[config.mk]
export PLATFORM = ihp-sg13g2
export DESIGN_NAME = program_loader
export DESIGN_NICKNAME = d
export VERILOG_FILES = /design/src/rtl/program_loader.sv
export SDC_FILE = /design/constraint.sdc
export NUM_CORES = 1
export LEC_CHECK = 0
export BUFFER_PORTS_ARGS = -buffer_cell sg13g2_buf_2
export CORE_ASPECT_RATIO = 1.1
export CORE_MARGIN = 35
export CORE_UTILIZATION = 57
export CTS_BUF_LIST = sg13g2_buf_16
export CTS_CLUSTER_DIAMETER = 120
export DETAILED_ROUTE_END_ITERATION = 10
export PLACE_DENSITY = 0.82
export SLEW_MARGIN = 15
export SYNTH_ARGS = -nofsm -noshare
export SYNTH_HDL_FRONTEND = slang
export SYNTH_SLANG_ARGS = --single-unit
[constraint.sdc]
create_clock -name clock -period 2.6 [get_ports clock]
set_input_delay 0.13 -clock clock [delete_from_list [all_inputs] [get_ports clock]]
set_output_delay 0.13 -clock clock [all_outputs]
set_load 0.02 [all_outputs]
[src/rtl/program_loader.sv]
// program_loader: streams bytes over valid/ready into program RAM as big-endian 16-bit words
// Ports: clock/reset (async, active-high); start+length begin a load; byte_in/byte_valid/byte_ready
// byte handshake; ram_rw/ram_address/ram_data drive the RAM write port; busy/done/error report status.
// Optional feature: define PROGRAM_LOADER_CHECKSUM_EN to require a trailing checksum byte whose
// 8-bit sum with all data bytes must be zero.
module program_loader #(
  parameter int ADDRESS_WIDTH = 16,
  parameter int DATA_WIDTH = 16,
  parameter int BYTE = 8,
  parameter int MEMORY_DEPTH = 64
) (
  input  logic clock,
  input  logic reset,
  input  logic start,
  input  logic [ADDRESS_WIDTH-1:0] length,
  input  logic [BYTE-1:0] byte_in,
  input  logic byte_valid,
  output logic byte_ready,
  output logic ram_rw,
  output logic [ADDRESS_WIDTH-1:0] ram_address,
  output logic [DATA_WIDTH-1:0] ram_data,
  output logic busy,
  output logic done,
  output logic error
);
  localparam logic [2:0] IDLE = 3'd0, RECV_HI = 3'd1, RECV_LO = 3'd2, WRITE = 3'd3, DONE = 3'd5, ERROR = 3'd6;
  logic [2:0] state, nxt;
  logic [ADDRESS_WIDTH-1:0] len, ptr;
  logic [BYTE-1:0] hi;
  logic xfer, last, load, ready_nxt, busy_nxt;
  logic [2:0] launch, after_last;
  assign xfer = byte_valid && byte_ready;
  assign last = ptr == len - ADDRESS_WIDTH'(1);
  assign load = start && (state == IDLE || state == DONE || state == ERROR);
  assign launch = length == '0 ? DONE : length > ADDRESS_WIDTH'(MEMORY_DEPTH) ? ERROR : RECV_HI;
`ifdef PROGRAM_LOADER_CHECKSUM_EN
  localparam logic [2:0] CHECK = 3'd4;
  logic [BYTE-1:0] sum;
  logic check_ok;
  assign check_ok = BYTE'(sum + byte_in) == '0;
  assign after_last = CHECK;
  assign ready_nxt = nxt == RECV_HI || nxt == RECV_LO || nxt == CHECK;
  assign busy_nxt = ready_nxt || nxt == WRITE;
`else
  assign after_last = DONE;
  assign ready_nxt = nxt == RECV_HI || nxt == RECV_LO;
  assign busy_nxt = ready_nxt || nxt == WRITE;
`endif
  always_comb begin
    nxt = state;
    case (state)
      IDLE, DONE, ERROR: nxt = start ? launch : state;
      RECV_HI: nxt = xfer ? RECV_LO : state;
      RECV_LO: nxt = xfer ? WRITE : state;
      WRITE: nxt = last ? after_last : RECV_HI;
`ifdef PROGRAM_LOADER_CHECKSUM_EN
      CHECK: nxt = xfer ? (check_ok ? DONE : ERROR) : state;
`endif
      default: nxt = IDLE;
    endcase
  end
  // Status outputs are registered from the next state so they line up with the state register.
  always_ff @(posedge clock or posedge reset) begin
    if (reset) begin
      state <= IDLE;
      byte_ready <= 1'b0;
      ram_rw <= 1'b0;
      busy <= 1'b0;
      done <= 1'b0;
      error <= 1'b0;
      len <= '0;
      ptr <= '0;
      hi <= '0;
      ram_address <= '0;
      ram_data <= '0;
    end else begin
      state <= nxt;
      byte_ready <= ready_nxt;
      ram_rw <= nxt == WRITE;
      busy <= busy_nxt;
      done <= nxt == DONE;
      error <= nxt == ERROR;
      if (load) begin
        len <= length;
        ptr <= '0;
      end
      if (state == RECV_HI && xfer) hi <= byte_in;
      if (state == RECV_LO && xfer) begin
        ram_data <= {hi, byte_in};
        ram_address <= ptr;
      end
      if (state == WRITE && !last) ptr <= ptr + ADDRESS_WIDTH'(1);
    end
  end
`ifdef PROGRAM_LOADER_CHECKSUM_EN
  always_ff @(posedge clock or posedge reset) begin
    if (reset) sum <= '0;
    else if (load) sum <= '0;
    else if (xfer) sum <= sum + byte_in;
  end
`endif
endmodule

==> impl_metrics.csv, run 1 <==
group,metric,value,unit
timing,min_period_over_period,83.1,%
cts,cts_made_buffers,17,
detailed_routing,first_iter_violations,139,
global_routing,grt_pass1_wl,21.0,mm
floorplan,rows,31,
detailed_routing,vias,3125,
cts,clock-sinks,80,
worst_setup_path,rr_worst_depth,9,
worst_setup_path,path_delay_family,"simple AND/OR/NAND/NOR gates",
synthesis,synth_fp_nets,432,
synthesis,syn-instance-count,404,
floorplan,die_area,34200,um2
cts,clk_latency,0.21,ns
timing,finalSetupViolCount,0,
timing,drv_slew,0,
pwr,total_power,4.75,mW
floorplan,die_w,179,um
place,hpwl,10.6,mm
final_layout,area_growth_syn_to_layout,16.5,%
worst_setup_path,cp.arrival,2.24,ns
synthesis,synthesis.area,7510,um2
min_path,hp-class,"in -> reg",
timing,final_hold_viol_count,0,
floorplan,io_pins,65,
worst_setup_path,cp.required,2.67,ns
cts,postCtsSetupBuffers,0,
global_routing,grt_usage,5.47,%
cts,clockBufferDepth,2,
place,gp_congestion,0.510,
worst_setup_path,path_class,"reg -> reg",
cts,cts_tree,"built",
worst_setup_path,crit_chain,"or4_1, nor4_2, nand2_1, mux4_1, a21oi_2, nor4_2, o21ai_1, buf_1, o21ai_1",
cts,holdBufCountCts,0,
timing,max_freq,0.463,GHz
flow_run,maxCapViolations,0,
worst_setup_path,path_max_fanout,8,
detailed_routing,wl_per_cell,28.4,um
worst_setup_path,path_depth,9,
synthesis,synth_seq_cells,80,
timing,fin_crit,2.16,ns
final_layout,final_cell_area,8750,um2
timing,tns,0,ns
pwr,powerDensity,543,nW/um2
min_path,min_path_cells,2,
run_status,violations,"max-fanout violations",
detailed_routing,drt_wl_total,13.6,mm
detailed_routing,antenna_left,0,
global_routing,overflow,0,
final_layout,layout.nets,508,
pwr,ir_drop,4040,uV
cts,clk_pin_slew,0.02,ns
floorplan,tap_cells,0,
worst_setup_path,path_buf_inv,1,
worst_setup_path,crit_path_max_incr_delay,0.33,ns
timing,rsz0062_at_grt,"false",
global_routing,grt_max_degree,17,
timing,drv_fanout,1,
final_layout,antenna_cells,0,
final_layout,mostFrequentLayoutCells,"80 x dfrbpq_1, 64 x buf_2, 56 x mux2_1, 41 x o21ai_1, 30 x buf_1",
global_routing,antenna_found_initial,0,
global_routing,grt_pass1_vias,3115,
timing,tightest_slew,0.387,ns
synthesis,yosys_warnings,1,
detailed_routing,routed_via_density,6.54,
cts,cts_resized,0,
final_layout,n_fill_cell,567,
floorplan,initial_core_util,58.8,%
detailed_routing,drtPass1Iterations,4,
synthesis,yosysSeqAreaShare,52.2,%
synthesis,yosysUniqueCellTypes,32,
detailed_routing,drcViolationCount,0,
cts,h-tree-depth,4,
place,io_buffer_count,64,
worst_setup_path,slowest_stage,"nor4_2",
cts,cts_root_buf,"buf_16",
floorplan,core,12800,um2
pwr,p_leak,317,nW
worst_setup_path,worstSetupEndpointType,"register",
run_status,status,"finished, violations left",
timing,final.setup_skew,0.00578,ns
worst_setup_path,cp-start-kind,"register",
final_layout,layout-drive-gt1-share,17.8,%
final_layout,layout_commonest_cell,"dfrbpq_1",
timing,max-slew-margin-rel,84.6,%
place,placed_area,7980,um2
floorplan,fp.dieH,190,um
synthesis,avgSynthCellArea,18.6,um2
-- worst register-to-register path: cells and delay by family, from the launching register on --
kind / cells / stage delay, ns
AO/OA/AOI/OAI: 3 / 0.40
multiplexers: 1 / 0.23
AND/OR/NAND/NOR: 4 / 0.99
flip-flops: 1 / 0.23
buffers and inverters: 1 / 0.18
-- worst paths after layout --
kind                                start           end  slack (ns)
worst max-delay path               len[2]        ptr[1]        0.44
worst min-delay path            length[4]        len[4]        0.12
worst max register to register     len[2]        ptr[1]        0.44
worst min register to register      hi[3]  ram_data[11]        0.31
max in group asynchronous           reset        ptr[6]        1.75
min in group asynchronous           reset   ram_data[8]        0.21
-- synthesized netlist by cell type --
master | n | area (um2)
dfrbpq_1 | 80 | 3920
mux2_1 | 56 | 1020
o21ai_1 | 41 | 372
buf_1 | 28 | 203
nor3_1 | 26 | 236
inv_1 | 21 | 114
nand2_1 | 19 | 138
nor2_1 | 15 | 109
xnor2_1 | 13 | 189
and3_1 | 12 | 152
nand3_1 | 11 | 99.8
a21oi_1 | 8 | 72.6
nand2b_1 | 8 | 72.6
nor4_1 | 8 | 87.1
and2_1 | 7 | 63.5
nor2b_1 | 7 | 63.5
or2_1 | 6 | 54.4
nand3b_1 | 5 | 63.5
a22oi_1 | 4 | 43.4
buf_2 | 4 | 36.3
nand4_1 | 4 | 43.5
buf_4 | 3 | 43.5
nor4_2 | 3 | 65.3
xor2_1 | 3 | 43.5
a221oi_1 | 2 | 29.0
buf_8 | 2 | 47.2
or3_1 | 2 | 25.4
or4_1 | 2 | 29.0
a21o_1 | 1 | 12.7
a21oi_2 | 1 | 14.5
and4_1 | 1 | 14.5
mux4_1 | 1 | 38.1
-- per-stage QoR --
stage | setup slack (ns) | instances | utilization (%) | hold WS, ns
2_1_floorplan | 0.780 | 404 | - | 0.259
3_3_place_gp | 0.570 | 461 | 62.5 | 0.303
3_5_place_dp | 0.489 | 461 | 62.5 | 0.309
4_1_cts | 0.464 | 478 | 68.5 | 0.102
5_1_grt | 0.279 | 478 | 68.5 | 0.0994
6_report | 0.439 | 478 | 68.5 | 0.119
-- power breakdown --
part / total (mW) / switching, mW / internal, mW
Combinational: 1.06 / 0.535 / 0.523
Clock: 1.31 / 0.372 / 0.941
Sequential: 2.38 / 0.195 / 2.18
Total: 4.75 / 1.10 / 3.65
-- metal layers --
| metal | part of all wire (%) | track usage (%) | wire, um | vias up |
|---|---|---|---|---|
| Metal1 | - | - | - | 1611 |
| Metal2 | 54 | 14.1 | 7290 | 1422 |
| Metal3 | 43 | 8.37 | 5820 | 92 |
| Metal4 | 3.2 | 0 | 440 | 0 |
| Metal5 | 0 | 0 | 0 | - |
-- registers in the layout, indices dropped and copies added, names as in the netlist --
signal       count
byte_ready       1
busy             1
ptr             16
error            1
done             1
ram_rw           1
ram_data        16
len             16
ram_address     16
hi               8
state            3
-- final cells by class --
cell class	instances	area (um2)	share of cell area, %
multi-input combinational	266	3150	36.0
sequential	80	3920	44.8
timing repair buffer	94	798	9.12
inverter	21	114	1.31
clock buffer	17	771	8.81
-- kinds of logic after synthesis --
| logic type | count (synthesis) | share of synthesized area (%) |
|---|---|---|
| flip-flops | 80 | 52.2 |
| buffers and inverters | 58 | 5.92 |
| AND/OR/NAND/NOR | 136 | 17.5 |
| multiplexers | 57 | 14.0 |
| XOR/XNOR | 16 | 3.09 |
| AO/OA/AOI/OAI | 57 | 7.24 |
(Power assumes the default switching activity.)
==> run 2: changes to the inputs <==
Settings changed: CORE_UTILIZATION 57 to 52, PLACE_DENSITY 0.82 to 0.78.
Clock period 2.6 ns to 1.8 ns, I/O delays scaled along.
==> run 2 against run 1 <==
The run still ends with max-fanout violations unresolved. Combinational power rose by 53%. Count of clock-buffer cells in the layout stayed put. Sequential power rose by 43%. Register-to-register slack got worse by 0.39 ns. Total power grew 46%. Cell area increased by 2.2%. Critical path depth rose by 2. Largest power group unchanged.
==> impl_metrics.csv, run 2 (synthesized netlist as in run 1, its figures left out) <==
group,metric,value,unit
pwr,powerDensity,773,nW/um2
final_layout,layout.nets,526,
cts,cts_tree,"built",
timing,final.setup_skew,0.00376,ns
floorplan,rows,32,
worst_setup_path,cp.required,1.87,ns
pwr,power.switching,1.60,mW
pwr,total_power,6.91,mW
floorplan,die_w,185,um
global_routing,grt.busiest_layer,"Metal2",
detailed_routing,drt_wl_total,13.7,mm
floorplan,initial_core_util,54.4,%
timing,max-slew-margin-rel,88.5,%
final_layout,antenna_cells,0,
cts,h-tree-depth,4,
run_status,status,"finished, violations left",
worst_setup_path,path_max_fanout,7,
global_routing,overflow,0,
timing,fin_crit,1.76,ns
min_path,min_from,"length[5]",
pwr,clockPowerShare,27.2,%
worst_setup_path,reg2reg_from,"len[2]",
timing,holdWs,0.0819,ns
pwr,p_leak,373,nW
final_layout,mostFrequentLayoutCells,"79 x dfrbpq_1, 71 x buf_2, 56 x mux2_1, 41 x o21ai_1, 36 x buf_1",
global_routing,antenna_found_initial,0,
floorplan,core,13800,um2
worst_setup_path,critPathLaunch,"len[2]",
run_status,violations,"max-fanout violations",
detailed_routing,first_iter_violations,142,
detailed_routing,drtPass1Iterations,4,
timing,rsz0062_at_grt,"true",
final_layout,layout-drive-gt1-share,19.8,%
final_layout,area_growth_syn_to_layout,19.0,%
worst_setup_path,cp-start-kind,"register",
timing,finalSetupViolCount,0,
cts,clock-sinks,80,
pwr,power_frac_comb,23.5,%
cts,clockBufferDepth,2,
timing,final_hold_viol_count,0,
cts,clk_pin_slew,0.02,ns
detailed_routing,wl_per_cell,27.6,um
worst_setup_path,path_class,"reg -> reg",
detailed_routing,routed_via_density,6.20,
detailed_routing,drcViolationCount,0,
pwr,swShare,23.1,%
global_routing,grt_usage,5.14,%
global_routing,grt_use_metal2,13.2,%
cts,cts_root_buf,"buf_16",
floorplan,tap_cells,0,
timing,min_period_over_period,97.6,%
cts,holdBufCountCts,0,
global_routing,grt_pass1_wl,21.0,mm
cts,clk_latency,0.21,ns
flow_run,maxCapViolations,0,
place,gp_congestion,0.509,
global_routing,metal4_usage,0,%
detailed_routing,vias,3077,
timing,max_freq,0.569,GHz
place,hpwl,10.9,mm
floorplan,io_pins,65,
floorplan,fp.dieH,196,um
global_routing,grt_pass1_vias,3076,
pwr,p_int,5.32,mW
final_layout,n_fill_cell,649,
min_path,hp-class,"in -> reg",
worst_setup_path,cp.arrival,1.83,ns
global_routing,grtUsagemetal3,7.91,%
timing,drv_slew,0,
detailed_routing,antenna_left,0,
cts,cts_made_buffers,17,
timing,tightest_slew,0.287,ns
worst_setup_path,worstSetupEndpointType,"register",
pwr,ir_drop,10800,uV
place,io_buffer_count,64,
timing,drv_fanout,1,
global_routing,grt_max_degree,17,
final_layout,layout_commonest_cell,"dfrbpq_1",
pwr,seqPwrFrac,49.3,%
floorplan,die_area,36200,um2
run 2: cell types whose count changed in the layout (fill, tap and decap cells not counted):
cell      delta
dfrbpq_1     -1
buf_8        +1
buf_1        +6
dfrbpq_2     +1
buf_2        +7
buf_4        +4
run 2: final timing paths:
check	depth (start not counted)	slack (ns)	end
worst min register to register	1	0.31	ram_data[6]
worst max register to register	11	0.04	ptr[11]
min in group asynchronous	3	0.28	len[7]
worst max-delay path	11	0.04	ptr[11]
worst min-delay path	2	0.08	len[5]
max in group asynchronous	4	1.13	ram_address[0]
run 2: repair_timing:
action	CTS	global route
setup buffers	0	8
resized for setup	1	9
pin swaps	0	11
setup endpoints to repair	1	20
run 2: stage by stage:
step	utilization [%]	area, um2	worst slack [ns]	std cells	setup TNS [ns]
2_1_floorplan	-	7510	0.0236	404	0
3_3_place_gp	58.4	8070	0.0948	471	0
3_5_place_dp	58.4	8070	0.0253	471	0
4_1_cts	64.0	8840	0.0140	488	0
5_1_grt	64.7	8940	-0.102	496	-1.13
6_report	64.7	8940	0.0438	496	0
run 2: power by group through the flow:
stage | Sequential [mW] | Clock (mW) | Combinational [mW]
after floorplan | 3.46 | 0 | 1.16
after global placement | 3.40 | 0 | 1.56
after detailed placement | 3.43 | 0 | 1.60
after CTS | 3.41 | 1.91 | 1.62
after global routing | 3.46 | 1.97 | 1.79
final | 3.41 | 1.88 | 1.62
run 2: cell type report:
class                   instances  area [um2]  share of cell area (%)
clock buffers                  17         771                    8.62
inverters                      21         114                    1.28
multi-input cells             266        3150                    35.2
flip-flops and latches         80        3920                    43.9
repair buffers                112         987                    11.0
run 2: layer usage:
metal   share of wire, %  wire length, um
Metal4               3.8              521
Metal5                 0                0
Metal2                53             7310
Metal3                43             5870
run 2: worst max-delay path, cell delays in order (launching register included):
cell and delay, ns:
dfrbpq_1 0.17, or4_1 0.23, nor4_2 0.17, buf_2 0.14
buf_1 0.09, nand3_1 0.08, xnor2_1 0.13, nand2b_1 0.09
nor4_2 0.14, o21ai_1 0.15, buf_2 0.14, o21ai_1 0.09
